--- src/rtl/mesh_ext_ingress_arb.sv ---
// mesh_ext_ingress_arb: packet-atomic round-robin arbiter feeding the mesh external ingress port.
// Define MESH_ARB_STATS_EN to build the per-requester saturating accepted-flit counters.
module mesh_ext_ingress_arb #(
    parameter int N_REQ   = 4,
    parameter int FLIT_W  = 64,
    parameter int MAX_GAP = 32
) (
    input  logic                    clk,
    input  logic                    rst_n,
    input  logic [N_REQ*FLIT_W-1:0] req_flit_i,
    input  logic [N_REQ-1:0]        req_valid_i,
    input  logic [N_REQ-1:0]        req_last_i,
    output logic [N_REQ-1:0]        req_ready_o,
    output logic [FLIT_W-1:0]       ext_flit_o,
    output logic                    ext_valid_o,
    input  logic                    ext_ready_i,
    output logic [N_REQ-1:0]        grant_o,
    output logic                    busy_o,
    output logic                    gap_err_o,
    output logic [N_REQ*16-1:0]     flit_cnt_o
);
    localparam int PW = $clog2(N_REQ);
    localparam int GW = $clog2(MAX_GAP + 1);
    localparam logic [0:0] IDLE   = 1'b0;
    localparam logic [0:0] LOCKED = 1'b1;

    logic [0:0]        state_q, state_d;
    logic [PW-1:0]     rr_q, rr_d, own_q, own_d, win, sel, nxt;
    logic [GW-1:0]     gap_q, gap_d;
    logic              gerr_q, gerr_d, vld_q, vld_d, out_free, acc;
    logic [FLIT_W-1:0] flit_q, flit_d;

    function automatic logic [PW-1:0] wrap(input int v);
        return PW'(v % N_REQ);
    endfunction

    always_comb begin
        win = rr_q;
        for (int k = N_REQ - 1; k >= 0; k--)
            if (req_valid_i[wrap(int'(rr_q) + k)]) win = wrap(int'(rr_q) + k);
    end

    assign sel         = (state_q == LOCKED) ? own_q : win;
    assign nxt         = wrap(int'(sel) + 1);
    assign out_free    = !vld_q || ext_ready_i;
    // Ready is gated by rst_n so the accept lines read zero the moment reset asserts.
    assign req_ready_o = (rst_n && out_free && (state_q == LOCKED || |req_valid_i)) ? N_REQ'(1) << sel : '0;
    assign acc         = req_valid_i[sel] && req_ready_o[sel];
    assign vld_d       = acc ? 1'b1 : (out_free ? 1'b0 : vld_q);
    assign flit_d      = acc ? req_flit_i[sel*FLIT_W +: FLIT_W] : flit_q;

    always_comb begin
        state_d = state_q;
        rr_d    = rr_q;
        own_d   = own_q;
        gap_d   = gap_q;
        gerr_d  = gerr_q;
        if (state_q == IDLE) begin
            if (acc && req_last_i[sel]) rr_d = nxt;
            else if (acc) begin
                state_d = LOCKED;
                own_d   = sel;
                gap_d   = '0;
            end
        end else if (acc) begin
            gap_d = '0;
            if (req_last_i[sel]) begin
                state_d = IDLE;
                rr_d    = nxt;
            end
        end else if (!req_valid_i[sel]) begin
            if (gap_q == GW'(MAX_GAP - 1)) begin
                state_d = IDLE;
                rr_d    = nxt;
                gap_d   = '0;
                gerr_d  = 1'b1;
            end else gap_d = gap_q + 1'b1;
        end
    end

    always_ff @(posedge clk or negedge rst_n) begin
        if (!rst_n) begin
            state_q <= IDLE;
            rr_q    <= '0;
            own_q   <= '0;
            gap_q   <= '0;
            gerr_q  <= 1'b0;
            vld_q   <= 1'b0;
            flit_q  <= '0;
        end else begin
            state_q <= state_d;
            rr_q    <= rr_d;
            own_q   <= own_d;
            gap_q   <= gap_d;
            gerr_q  <= gerr_d;
            vld_q   <= vld_d;
            flit_q  <= flit_d;
        end
    end

    assign ext_flit_o  = flit_q;
    assign ext_valid_o = vld_q;
    assign busy_o      = state_q == LOCKED;
    assign grant_o     = busy_o ? N_REQ'(1) << own_q : '0;
    assign gap_err_o   = gerr_q;

`ifdef MESH_ARB_STATS_EN
    logic [N_REQ-1:0][15:0] cnt_q;
    always_ff @(posedge clk or negedge rst_n) begin
        if (!rst_n) cnt_q <= '0;
        else
            for (int i = 0; i < N_REQ; i++)
                if (acc && sel == PW'(i) && cnt_q[i] != 16'hFFFF) cnt_q[i] <= cnt_q[i] + 16'd1;
    end
    assign flit_cnt_o = cnt_q;
`else
    assign flit_cnt_o = '0;
`endif
endmodule

--- config.mk ---
export PLATFORM = ihp-sg13g2
export DESIGN_NAME = mesh_ext_ingress_arb
export DESIGN_NICKNAME = d
export VERILOG_FILES = /design/src/rtl/mesh_ext_ingress_arb.sv
export SDC_FILE = /design/constraint.sdc
export NUM_CORES = 1
export LEC_CHECK = 0
export BUFFER_PORTS_ARGS = -buffer_cell sg13g2_buf_2
export CAP_MARGIN = 10
export CORE_ASPECT_RATIO = 1.1
export CORE_MARGIN = 22
export CORE_UTILIZATION = 45
export DETAILED_ROUTE_END_ITERATION = 10
export PLACE_DENSITY_LB_ADDON = 0.3
export SLEW_MARGIN = 20
export SYNTH_ARGS = -nofsm -noshare
export SYNTH_HDL_FRONTEND = slang
export SYNTH_SLANG_ARGS = --single-unit
--- constraint.sdc ---
create_clock -name clk -period 2.3 [get_ports clk]
set_input_delay 0.46 -clock clk [delete_from_list [all_inputs] [get_ports clk]]
set_output_delay 0.46 -clock clk [all_outputs]
set_load 0.02 [all_outputs]
--- ihp-sg13g2_excerpts/config.mk ---
# Excerpt of ihp-sg13g2/config.mk
# A value set with ?= is a default, which the design's own settings replace.
export DONT_USE_CELLS += \
sg13g2_lgcp_1 \
sg13g2_sighold \
sg13g2_slgcp_1 \
sg13g2_dfrbp_2
export CORE_MARGIN ?= 17.5
export PLACE_DENSITY ?= 0.65
export MIN_ROUTING_LAYER    ?= Metal2
export MAX_ROUTING_LAYER    ?= Metal5
--- ihp-sg13g2_excerpts/tech.lef ---
# Excerpt of ihp-sg13g2/lef/sg13g2_tech.lef
LAYER Metal1
  TYPE ROUTING ;
  DIRECTION HORIZONTAL ;
  PITCH 0.42 ;
  WIDTH 0.16 ;
END Metal1
LAYER Metal2
  TYPE ROUTING ;
  DIRECTION VERTICAL ;
  PITCH 0.48 ;
  WIDTH 0.20 ;
END Metal2
LAYER Metal3
  TYPE ROUTING ;
  DIRECTION HORIZONTAL ;
  PITCH 0.42 ;
  WIDTH 0.20 ;
END Metal3
LAYER Metal4
  TYPE ROUTING ;
  DIRECTION VERTICAL ;
  PITCH 0.48 ;
  WIDTH 0.20 ;
END Metal4
LAYER Metal5
  TYPE ROUTING ;
  DIRECTION HORIZONTAL ;
  PITCH 0.42 ;
  WIDTH 0.20 ;
END Metal5
# Excerpt of ihp-sg13g2/lef/sg13g2_stdcell.lef
SITE CoreSite
  CLASS CORE ;
  SIZE 0.48 BY 3.78 ;
END CoreSite
--- ihp-sg13g2_excerpts/setRC.tcl ---
# Excerpt of ihp-sg13g2/setRC.tcl
# kohm/um and pF/um, for estimates until the routed wires are extracted.
set_layer_rc -layer Metal2 -resistance 2.53519E-03 -capacitance 1.69121E-04
set_layer_rc -layer Metal3 -resistance 1.54329E-03 -capacitance 1.82832E-04
set_layer_rc -layer Metal4 -resistance 6.31424E-04 -capacitance 1.66454E-04
set_layer_rc -layer Metal5 -resistance 6.84051E-04 -capacitance 8.57431E-05
set_wire_rc -signal -resistance 2.07259E-03 -capacitance 1.73072E-04
set_wire_rc -clock -resistance 2.48603E-03 -capacitance 1.44812E-04
--- ihp-sg13g2_excerpts/cells.lib ---
/* Excerpt of the cell library that the flow read, with its values unchanged. Cells: for some kinds
   of gate, the type with the most instances after synthesis of the first run. Some cells of the
   worst setup path after synthesis of the first run are included. Delay tables are given for some
   arcs of that path, cut to the rows and columns near its slews and loads. Everything else is left
   out. */
/* ihp-sg13g2/lib/sg13g2_stdcell_typ_1p20V_25C.lib */
library (sg13g2_stdcell_typ_1p20V_25C) {
  delay_model : table_lookup;
  capacitive_load_unit (1,pf);
  leakage_power_unit : "1pW";
  time_unit : "1ns";
  voltage_unit : "1V";
  nom_temperature : 25;
  nom_voltage : 1.2;
  operating_conditions (sg13g2_stdcell_typ_1p20V_25C) {
    process : 1;
    temperature : 25;
    voltage : 1.2;
  }
  lu_table_template (TIMING_DELAY_7x7ds1) {
    variable_1 : input_net_transition;
    variable_2 : total_output_net_capacitance;
  }
  cell (sg13g2_buf_1) {
    area : 7.2576;
    cell_leakage_power : 110.317;
    pin (X) {
      direction : "output";
      function : "A";
      max_capacitance : 0.3;
    }
    pin (A) {
      direction : "input";
      capacitance : 0.00226339;
    }
  }
  cell (sg13g2_buf_8) {
    area : 23.5872;
    pin (X) {
      direction : "output";
      function : "A";
      max_capacitance : 2.4;
      timing () {
        related_pin : "A";
        timing_sense : positive_unate;
        timing_type : combinational;
        cell_rise (TIMING_DELAY_7x7ds1) {
          index_1 ("0.0186, 0.0966, 0.174");
          index_2 ("0.001, 0.1872, 0.312");
          values ( \
            "0.0558704, 0.128711, 0.172578", \
            "0.0936785, 0.167695, 0.211413", \
            "0.118276, 0.194256, 0.23788" \
          );
        }
      }
    }
    pin (A) {
      direction : "input";
      capacitance : 0.00856578;
    }
  }
  cell (sg13g2_dfrbpq_1) {
    area : 48.9888;
    cell_leakage_power : 510.516;
    pin (Q) {
      direction : "output";
      function : "IQ";
      max_capacitance : 0.3;
    }
    pin (CLK) {
      direction : "input";
      capacitance : 0.00276968;
    }
    pin (D) {
      direction : "input";
      capacitance : 0.00141962;
    }
    pin (RESET_B) {
      direction : "input";
      capacitance : 0.00508666;
    }
    ff (IQ,IQN) {
      clear : "RESET_B'";
      clocked_on : "CLK";
      next_state : "D";
    }
  }
  cell (sg13g2_mux2_1) {
    area : 18.144;
    cell_leakage_power : 246.339;
    pin (X) {
      direction : "output";
      function : "(!S*A0)+(S*A1)";
      max_capacitance : 0.3;
    }
    pin (A0) {
      direction : "input";
      capacitance : 0.00278055;
    }
    pin (A1) {
      direction : "input";
      capacitance : 0.00288461;
    }
    pin (S) {
      direction : "input";
      capacitance : 0.00505031;
    }
  }
  cell (sg13g2_mux2_2) {
    area : 19.9584;
    pin (X) {
      direction : "output";
      function : "(!S*A0)+(S*A1)";
      max_capacitance : 0.6;
      timing () {
        related_pin : "A1";
        timing_sense : positive_unate;
        timing_type : combinational;
        cell_rise (TIMING_DELAY_7x7ds1) {
          index_1 ("0.174, 0.3294, 0.6408");
          index_2 ("0.001, 0.0468");
          values ( \
            "0.146316, 0.233833", \
            "0.183788, 0.277485", \
            "0.23547, 0.342214" \
          );
        }
      }
    }
    pin (A0) {
      direction : "input";
      capacitance : 0.00277208;
    }
    pin (A1) {
      direction : "input";
      capacitance : 0.00287527;
    }
    pin (S) {
      direction : "input";
      capacitance : 0.00504218;
    }
  }
  cell (sg13g2_nor2_1) {
    area : 7.2576;
    pin (Y) {
      direction : "output";
      function : "!(A+B)";
      max_capacitance : 0.3;
      timing () {
        related_pin : "A";
        timing_sense : negative_unate;
        timing_type : combinational;
        cell_rise (TIMING_DELAY_7x7ds1) {
          index_1 ("0.0186, 0.0966");
          index_2 ("0.001, 0.0234");
          values ( \
            "0.0419479, 0.172917", \
            "0.0656106, 0.20404" \
          );
        }
      }
    }
    pin (A) {
      direction : "input";
      capacitance : 0.00304068;
    }
    pin (B) {
      direction : "input";
      capacitance : 0.00291906;
    }
  }
  cell (sg13g2_o21ai_1) {
    area : 9.072;
    pin (Y) {
      direction : "output";
      function : "!((A1+A2)*B1)";
      max_capacitance : 0.3;
      timing () {
        related_pin : "A2";
        timing_sense : negative_unate;
        timing_type : combinational;
        cell_fall (TIMING_DELAY_7x7ds1) {
          index_1 ("0.0186, 0.0966, 0.174");
          index_2 ("0.001, 0.0234, 0.039");
          values ( \
            "0.0393224, 0.133673, 0.19786", \
            "0.0625656, 0.168741, 0.233757", \
            "0.0752713, 0.197652, 0.26575" \
          );
        }
      }
    }
    pin (A1) {
      direction : "input";
      capacitance : 0.00337155;
    }
    pin (A2) {
      direction : "input";
      capacitance : 0.0033406;
    }
    pin (B1) {
      direction : "input";
      capacitance : 0.00320963;
    }
  }
}
# --- Cells and area after synthesis of the first run, for the excerpt's cell types ---
synth_cell_usage:
  columns: ["lib_cell", "n", "area_um2"]
  rows:
  - ["dfrbpq_1", 77, 3772.1]
  - ["buf_1", 72, 522.5]
  - ["mux2_1", 70, 1270.1]
  - ["o21ai_1", 9, 81.6]
  - ["nor2_1", 8, 58.1]
  - ["buf_8", 4, 94.3]
  - ["mux2_2", 2, 39.9]
  - ["other types (27)", 159, 3761.2]
  - ["all cells", 401, 9600.0]

# --- Worst setup path after synthesis of the first run, arc by arc ---
# Ideal clock, no wire load.
synth_path_start:
  kind: "input to output"
  port_arrival_ns: 0.4600
synth_arcs:
  columns: ["lib_cell", "pins", "edges", "input_slew_ns", "output_load_pF", "arc_delay_ns"]
  rows:
  - ["buf_16", "A->X", "fall->fall", 0.0000, 0.0227, 0.0581]
  - ["nor2_1", "A->Y", "fall->rise", 0.0196, 0.0035, 0.0570]
  - ["o21ai_1", "A2->Y", "rise->fall", 0.0476, 0.0030, 0.0566]
  - ["a221oi_1", "A2->Y", "fall->rise", 0.0379, 0.0109, 0.2146]
  - ["mux2_2", "A1->X", "rise->rise", 0.2038, 0.0087, 0.1684]
  - ["buf_8", "A->X", "rise->rise", 0.0475, 0.0382, 0.0845]
  - ["buf_16", "A->X", "rise->rise", 0.0335, 0.0840, 0.0797]
  - ["buf_2", "A->X", "rise->rise", 0.0352, 0.0736, 0.1720]
  - ["inv_1", "A->Y", "rise->fall", 0.1582, 0.0090, 0.0827]
  - ["nor2_1", "A->Y", "fall->rise", 0.0590, 0.0200, 0.1686]
synth_path_end:
  arrival_ns: 1.6022
  required_time_ns: 1.8400
  slack_ns: 0.2378

==> impl_metrics.env, run 1 <==
export IMPL_status="finished, violations left"
export IMPL_violations="max-fanout violations"
export IMPL_p_leak_nw=606
export IMPL_final_hold_violation_count=0
export IMPL_startpoint_type="input pin"
export IMPL_ys_seq_area_share_pct=39.3
export IMPL_start_util_pct=45.8
export IMPL_setup_violations=0
export IMPL_fillers=983
export IMPL_hold_class="reg2reg"
export IMPL_grt_usage_pct=10.7
export IMPL_skew_ps=3.30
export IMPL_core_sq_mm=0.0210
export IMPL_die_w_um=183
export IMPL_htreeDepth=4
export IMPL_hold_buffers=0
export IMPL_max_freq_mhz=500
export IMPL_n_tap_cell=0
export IMPL_cap_viol_max_count=0
export IMPL_synth_top_area_cell="dfrbpq_1"
export IMPL_finalWeightedCongestion=0.701
export IMPL_root_buffer="buf_8"
export IMPL_synth_cell_type_count=34
export IMPL_die_y_um=197
export IMPL_wl_per_cell_um=38.2
export IMPL_fin_nets=1047
export IMPL_fin_crit_ps=2000
export IMPL_grtUsagemetal3_pct=18.2
export IMPL_synth_area_per_cell_sq_um=23.9
export IMPL_clk_latency_ps=290
export IMPL_critPathRequiredTime_ps=1840
export IMPL_rsz0062_at_grt="no"
export IMPL_grt_overflow=0
export IMPL_synth_xor_area_share_pct=0.302
export IMPL_cp_arrival_ps=1540
export IMPL_fin_util_pct=62.8
export IMPL_first_pass_iters=4
export IMPL_busiest_layer="Metal2"
export IMPL_clock_sinks=77
export IMPL_drc=0
export IMPL_clk_pin_slew_ps=30
export IMPL_final_cell_mix="buf_2, dfrbpq_1, mux2_1"
export IMPL_setup_slack_ps=300
export IMPL_dp_slack_ps=41.8
export IMPL_synth_simple_area_share_pct=5.58
export IMPL_fin_area_sq_mm=0.0132
export IMPL_cts_repair_resized=0
export IMPL_fin_crit_sh_pct=86.9
export IMPL_hpwl_um=26300
export IMPL_worstPathMaxFanout=8
export IMPL_drv_fanout=1
export IMPL_use_metal2_pct=25.5
export IMPL_drv_slew=0
export IMPL_port_buffers=341
export IMPL_worst_pin_slew_ps=389
export IMPL_vias=4499
export IMPL_synthesis_instances=401
export IMPL_power_density_mw_per_mm2=685
export IMPL_synth_compound_area_share_pct=2.34
export IMPL_relSlewSlack_pct=84.5
export IMPL_yosys_warnings=1
export IMPL_metal4_usage_pct=0
export IMPL_end_kind="output port"
export IMPL_dpl_cell_area_sq_mm=0.0124
export IMPL_drive_gt1_share_pct=48.0
export IMPL_clk_path_buf_depth=2
export IMPL_grt_pass1_wl_um=41600
export IMPL_drt_iter0_markers=225
export IMPL_cts_tree="done"
export IMPL_postCtsSetupBuffers=0
export IMPL_grt_pass1_vias=4954
export IMPL_antenna_found_initial=0
export IMPL_irDropWorstVdd_uv=7340
export IMPL_final_common_cell="buf_2"
export IMPL_cts_buffers=17
export IMPL_grt_max_degree=17
export IMPL_synth_area_sq_mm=0.00960
export IMPL_fin_tns_setup_ps=0
export IMPL_area_growth_pct=37.3
export IMPL_wirelength_um=29800
export IMPL_diodes=0
export IMPL_ioPinCount=406
export IMPL_synth_comb_area_leader="multiplexers"
export IMPL_num_rows=40
export IMPL_ys_ff_latch=77
export IMPL_synthMuxAreaShare_pct=39.8
export IMPL_synth_top_area_share_pct=39.3
export IMPL_vias_per_cell=5.76
export IMPL_crit_type="in2out"
export IMPL_total_power_w=0.00903
export IMPL_ant_nets=0
export IMPL_dieArea_sq_mm=0.0361
export IMPL_synth_area_leaders="dfrbpq_1, mux4_1, mux2_1"
==> critical path, stage by stage <==
cell      delay (ps)
buf_2            100
nand2b_1         110
a21o_1           150
a221oi_1         200
buf_1            220
nand2_1          110
nor2_1            80
buf_2            120
==> metal layers <==
metal | up-vias | wire length, um
Metal2 | 2152 | 14900
Metal4 | 0 | 395
Metal5 | - | 0
Metal3 | 82 | 14500
Metal1 | 2265 | -
==> path summary, 6_finish.rpt <==
check / start / to / slack (ps) / cells after the start
max in group asynchronous: rst_n / gap_q[5]$_DFFE_PN0P_ / 1000 / 5
min reg2reg: gap_q[5]$_DFFE_PN0P_ / gap_q[5]$_DFFE_PN0P_ / 300 / 1
max: req_valid_i[0] / req_ready_o[3] / 300 / 8
max reg2reg: rr_q[1]$_DFFE_PN0P_ / ext_flit_o[22]$_DFFE_PN0P_ / 370 / 8
min in group asynchronous: rst_n / ext_flit_o[34]$_DFFE_PN0P_ / 400 / 1
min: gap_q[5]$_DFFE_PN0P_ / gap_q[5]$_DFFE_PN0P_ / 300 / 1
==> power breakdown <==
group          internal [W]  switching, W
clock               0.00104      0.000434
combinational       0.00264       0.00190
sequential          0.00275      0.000261
==> cell usage after synthesis (all sizes together) <==
| cell type | n |
|---|---|
| buf | 96 |
| dfrbpq | 77 |
| mux2 | 72 |
| mux4 | 66 |
| nand2b | 17 |
| nand2 | 10 |
| o21ai | 9 |
| nor2 | 8 |
| nor3 | 8 |
| a21oi | 7 |
| inv | 7 |
| a21o | 3 |
| and2 | 3 |
| and3 | 3 |
| or2 | 3 |
| a221oi | 2 |
| nand3 | 2 |
| xnor2 | 2 |
| a22oi | 1 |
| nand4 | 1 |
| nor2b | 1 |
| nor4 | 1 |
| or3 | 1 |
| tielo | 1 |
==> through the flow <==
step                      hold slack (ps)  cells
after CTS                             298    781
after global placement                284    761
after global routing                  319    781
after floorplan                       265    464
after detailed placement              284    761
final                                 298    781
==> state kept, by name (all words and copies together) (netlist names) <==
signal	count
busy_o	1
ext_flit_o	64
ext_valid_o	1
gap_err_o	1
gap_q	6
own_q	2
rr_q	2
==> cell families (layout without fill, tap and decap cells) <==
family,after synthesis,in the layout
simple gates,58,58
mux,138,138
other cells,1,64
compound gates,22,22
buf+inv,103,420
xor+xnor,2,2
flops,77,77
==> final cells by class <==
type	instances	area [sq um]	area share, %
Timing Repair Buffer	393	3530	26.7
Multi-Input combinational cell	220	4610	35.0
Inverter	7	39.9	0.303
Tie cell	64	464	3.52
Clock inverter	3	16.3	0.124
Clock buffer	17	749	5.68
Sequential cell	77	3770	28.6
Note: power is estimated with default switching activity, not from simulation.
==> run 2: changes to the inputs <==
CORE_UTILIZATION = 41   (was 45)
==> run 2 against run 1 <==
Effect of this change:
- the run still ends with max-fanout violations unresolved
- global-route usage shrank 0.92 points
- routed wire length shrank 1.9%
- critical endpoint is now req_ready_o[0]
- worst setup slack lost 36 ps
- sequential power is essentially flat
- sequential share of layout area is essentially flat
- core utilization shrank 5.8 points
- critical path type is now reg2out
- final cell count shrank 0.13%
- via count shrank 2.2%
- maximum frequency shrank 1.8%
==> impl_metrics.env, run 2 (synthesized netlist as in run 1, its figures left out) <==
export IMPL_whs_path_depth=1
export IMPL_diodes=0
export IMPL_n_tap_cell=0
export IMPL_root_buffer="buf_8"
export IMPL_wirelength_um=29200
export IMPL_finalWeightedCongestion=0.672
export IMPL_drv_fanout=1
export IMPL_dpl_cell_count=760
export IMPL_grt_overflow=0
export IMPL_cts_tree="done"
export IMPL_final_cell_mix="buf_2, dfrbpq_1, mux2_1"
export IMPL_worstPathMaxFanout=8
export IMPL_relSlewSlack_pct=88.4
export IMPL_num_rows=42
export IMPL_crit_chain="nand2b_1 > o21ai_1 > a221oi_1 > mux2_2 > buf_1 > nor2_1 > buf_2"
export IMPL_maxUsedRoutingLayer="Metal4"
export IMPL_drv_slew=0
export IMPL_dieArea_sq_mm=0.0388
export IMPL_clk_pin_slew_ps=30
export IMPL_crit_type="reg2out"
export IMPL_reg2reg_to="ext_flit_o[35]$_DFFE_PN0P_"
export IMPL_fin_crit_sh_pct=88.5
export IMPL_vias_per_cell=5.64
export IMPL_die_w_um=190
export IMPL_max_freq_mhz=491
export IMPL_ant_nets=0
export IMPL_p_leak_nw=728
export IMPL_area_growth_pct=37.2
export IMPL_hold_buffers=0
export IMPL_power_density_mw_per_mm2=679
export IMPL_fin_cells=780
export IMPL_setup_violations=0
export IMPL_final_common_cell="buf_2"
export IMPL_fin_tns_setup_ps=0
export IMPL_cts_repair_resized=0
export IMPL_ioPinCount=406
export IMPL_clk_path_buf_depth=2
export IMPL_crit_buf_inv=2
export IMPL_status="finished, violations left"
export IMPL_cts_buffers=17
export IMPL_worst_pin_slew_ps=291
export IMPL_grt_pass1_vias=4967
export IMPL_start_util_pct=41.6
export IMPL_final_hold_violation_count=0
export IMPL_hold_class="reg2reg"
export IMPL_min_from="gap_q[5]$_DFFE_PN0P_"
export IMPL_end_kind="output port"
export IMPL_skew_ps=3.66
export IMPL_antenna_found_initial=0
export IMPL_fillers=1210
export IMPL_irDropWorstVdd_uv=4640
export IMPL_clk_latency_ps=290
export IMPL_wl_metal3_um=13900
export IMPL_cp_arrival_ps=1580
export IMPL_fin_util_pct=57.0
export IMPL_rsz0062_at_grt="no"
export IMPL_clock_sinks=77
export IMPL_first_pass_iters=4
export IMPL_cap_viol_max_count=0
export IMPL_drive_gt1_share_pct=48.5
export IMPL_violations="max-fanout violations"
export IMPL_grt_max_degree=17
export IMPL_drc=0
export IMPL_slowest_delay_ps=260
export IMPL_wl_per_cell_um=37.5
export IMPL_fin_crit_ps=2040
export IMPL_core_sq_mm=0.0231
export IMPL_grt_pass1_wl_um=41000
export IMPL_vias=4399
export IMPL_hpwl_um=25700
export IMPL_largest_register_ffs=64
export IMPL_grt_usage_pct=9.81
export IMPL_die_y_um=204
export IMPL_critical_path_top_delay_family="buffers and inverters"
export IMPL_reg2reg_depth=9
export IMPL_wl_metal2_um=14600
export IMPL_port_buffers=341
export IMPL_postCtsSetupBuffers=0
export IMPL_htreeDepth=4
export IMPL_critPathRequiredTime_ps=1840
export IMPL_r2r_setup_slack_ps=310
export IMPL_route_metal4_wl_um=756
export IMPL_crit_path_top_delay_cell="dfrbpq_1"
export IMPL_fin_nets=1046
export IMPL_r2r_start="rr_q[1]$_DFFE_PN0P_"
export IMPL_hold_end="gap_q[5]$_DFFE_PN0P_"
export IMPL_drt_iter0_markers=137
export IMPL_startpoint_type="register"
==> run 2: worst max path at each step <==
stage               cells past startpoint                    endpoint                 from
finish                                  7              req_ready_o[0]  rr_q[1]$_DFFE_PN0P_
floorplan                              10              req_ready_o[1]       req_valid_i[0]
detailed placement                     10  ext_flit_o[35]$_DFFE_PN0P_       req_valid_i[0]
global placement                       10  ext_flit_o[34]$_DFFE_PN0P_       req_valid_i[0]
global route                            7              req_ready_o[0]  rr_q[1]$_DFFE_PN0P_
CTS                                     7              req_ready_o[0]  rr_q[1]$_DFFE_PN0P_
==> run 2: through the flow <==
step / cell area [sq um] / power, W / worst slack [ps] / hold WS [ps]
3_3_place_gp: 12400 / 0.00744 / 107 / 287
3_5_place_dp: 12400 / 0.00748 / 24.1 / 289
4_1_cts: 13200 / 0.00900 / 239 / 299
6_report: 13200 / 0.00894 / 264 / 297
5_1_grt: 13200 / 0.00935 / 128 / 312
2_1_floorplan: 10100 / 0.00660 / 238 / 265
==> run 2: per-layer routing <==
layer | vias to the layer above | global-route usage, %
Metal2 | 2071 | 23.2
Metal4 | 0 | 0.312
Metal3 | 69 | 16.5
Metal1 | 2259 | -
Metal5 | - | 0
==> run 2: power breakdown <==
group | internal, W | switching, W
combinational | 0.00262 | 0.00185
sequential | 0.00275 | 0.000249
clock | 0.00104 | 0.000432
total | 0.00641 | 0.00253
==> run 2: final cells by class <==
cell class                      count  area [sq um]  area share [%]
Clock inverter                      3          16.3           0.124
Clock buffer                       17           749            5.69
Sequential cell                    77          3770            28.6
Tie cell                           64           464            3.53
Multi-Input combinational cell    220          4610            35.0
Timing Repair Buffer              392          3510            26.7
Inverter                            7          39.9           0.303
==> run 3: changes to the inputs <==
clock period = 2.5 ns   (was 2.3 ns; I/O delays follow)
==> run 3 against run 2 <==
Effect of this change:
- the run still ends with max-fanout violations unresolved
- largest power group unchanged
- final cell count down 0.13%
- sequential power down 7.7%
- critical endpoint is now ext_flit_o[33]$_DFFE_PN0P_
- via count up 0.84%
- core utilization down 0.10 points
==> impl_metrics.env, run 3 (synthesized netlist as in run 1, its figures left out) <==
export IMPL_status="finished, violations left"
export IMPL_violations="max-fanout violations"
export IMPL_final_hold_violation_count=0
export IMPL_grt_max_degree=17
export IMPL_largest_register_ffs=64
export IMPL_regArea_sq_mm=0.00377
export IMPL_startpoint_type="input pin"
export IMPL_htreeDepth=4
export IMPL_die_y_um=204
export IMPL_worst_pin_slew_ps=393
export IMPL_n_tap_cell=0
export IMPL_critPathRequiredTime_ps=2670
export IMPL_cts_repair_resized=0
export IMPL_max_freq_mhz=476
export IMPL_skew_ps=3.25
export IMPL_port_buffers=341
export IMPL_num_rows=42
export IMPL_crit_buf_inv=5
export IMPL_final_common_cell="buf_2"
export IMPL_drv_fanout=1
export IMPL_cap_viol_max_count=0
export IMPL_end_kind="register"
export IMPL_p_leak_nw=728
export IMPL_hold_buffers=0
export IMPL_slowest_delay_ps=270
export IMPL_fin_nets=1045
export IMPL_critical_path_top_delay_family="buffers and inverters"
export IMPL_area_growth_pct=36.9
export IMPL_grt_pass1_wl_um=41000
export IMPL_crit_type="in2reg"
export IMPL_wirelength_um=29700
export IMPL_postCtsSetupBuffers=0
export IMPL_final_cell_mix="buf_2, dfrbpq_1, mux2_1"
export IMPL_drive_gt1_share_pct=48.0
export IMPL_grt_overflow=0
export IMPL_crit_top_cell="buf_1"
export IMPL_power_density_mw_per_mm2=628
export IMPL_clk_latency_ps=290
export IMPL_root_buffer="buf_8"
export IMPL_dieArea_sq_mm=0.0388
export IMPL_grt_pass1_vias=4880
export IMPL_clk_pin_slew_ps=30
export IMPL_cts_tree="done"
export IMPL_setup_violations=0
export IMPL_crit_path_top_delay_cell="buf_1"
export IMPL_clock_sinks=77
export IMPL_rsz0062_at_grt="no"
export IMPL_clk_path_buf_depth=2
export IMPL_relSlewSlack_pct=84.3
export IMPL_drt_iter0_markers=150
export IMPL_irDropWorstVdd_uv=17800
export IMPL_vias=4436
export IMPL_wl_metal3_um=14500
export IMPL_fin_crit_ps=2100
export IMPL_antenna_found_initial=0
export IMPL_cp_arrival_ps=2270
export IMPL_ioPinCount=406
export IMPL_route_metal4_wl_um=495
export IMPL_total_power_w=0.00825
export IMPL_cts_buffers=17
export IMPL_fin_crit_sh_pct=84.0
export IMPL_hpwl_um=26000
export IMPL_wl_per_cell_um=38.1
export IMPL_die_w_um=190
export IMPL_drv_slew=0
export IMPL_vias_per_cell=5.69
export IMPL_grt_usage_pct=9.90
export IMPL_crit_chain="buf_2 > nand2b_1 > a21o_1 > a221oi_1 > buf_1 > buf_1 > buf_1 > buf_1 > mux4_1 > mux2_1"
export IMPL_drc=0
export IMPL_wl_metal2_um=14700
export IMPL_diodes=0
export IMPL_multi_input_area_sq_mm=0.00461
export IMPL_core_sq_mm=0.0231
export IMPL_worstPathMaxFanout=8
export IMPL_fin_tns_setup_ps=0
export IMPL_fillers=1206
export IMPL_start_util_pct=41.6
export IMPL_ant_nets=0
export IMPL_first_pass_iters=4
export IMPL_hold_class="reg2reg"
export IMPL_finalWeightedCongestion=0.674
==> run 3: cell types whose count changed in the layout (fill, tap and decap cells not counted) <==
cell	previous run	this run
buf_1	40	43
buf_2	350	346
buf_4	0	1
buf_8	3	2
==> run 3: power by group <==
part / total (W) / internal [W] / switching, W
clock: 0.00137 / 0.000959 / 0.000407
combinational: 0.00412 / 0.00241 / 0.00171
sequential: 0.00277 / 0.00253 / 0.000236
==> run 3: layout make-up <==
cell class | count | area share [%]
Clock buffer | 17 | 5.70
Clock inverter | 3 | 0.124
Inverter | 7 | 0.304
Multi-Input combinational cell | 220 | 35.1
Sequential cell | 77 | 28.7
Tie cell | 64 | 3.53
Timing Repair Buffer | 391 | 26.5
==> run 3: worst register-to-register path: cells and delay by family (launching register included) <==
family | cells | stage delay (ps)
AO/OA/AOI/OAI | 2 | 340
buffers and inverters | 4 | 950
multiplexers | 2 | 310
flip-flops | 1 | 240
AND/OR/NAND/NOR | 1 | 110
==> run 3: metrics by stage <==
| stage | cells | hold slack [ps] | area (sq um) | worst slack [ps] | utilization [%] |
|---|---|---|---|---|---|
| after floorplan | 464 | 265 | 10100 | 358 | - |
| after global placement | 759 | 278 | 12400 | 180 | 53.6 |
| after detailed placement | 759 | 278 | 12400 | 79.7 | 53.6 |
| after CTS | 779 | 290 | 13100 | 401 | 56.9 |
| after global routing | 779 | 302 | 13100 | 297 | 56.9 |
| final | 779 | 289 | 13100 | 401 | 56.9 |
==> run 3: path summary, 6_finish.rpt <==
check,slack (ps),to,start,cells past startpoint
min,290,gap_q[5]$_DFFE_PN0P_,gap_q[5]$_DFFE_PN0P_,1
max reg2reg,440,ext_flit_o[33]$_DFFE_PN0P_,rr_q[0]$_DFFE_PN0P_,9
min reg2reg,290,gap_q[5]$_DFFE_PN0P_,gap_q[5]$_DFFE_PN0P_,1
max,400,ext_flit_o[33]$_DFFE_PN0P_,req_valid_i[0],10
min in group asynchronous,660,ext_flit_o[53]$_DFFE_PN0P_,rst_n,2
max in group asynchronous,1130,ext_flit_o[8]$_DFFE_PN0P_,rst_n,5
==> run 3: per-layer routing <==
layer / vias to the layer above / share of wire [%] / GRT usage, %
Metal1: 2259 / - / -
Metal2: 2092 / 50 / 23.2
Metal3: 85 / 49 / 17.0
Metal4: 0 / 1.7 / 0
Metal5: - / 0 / 0
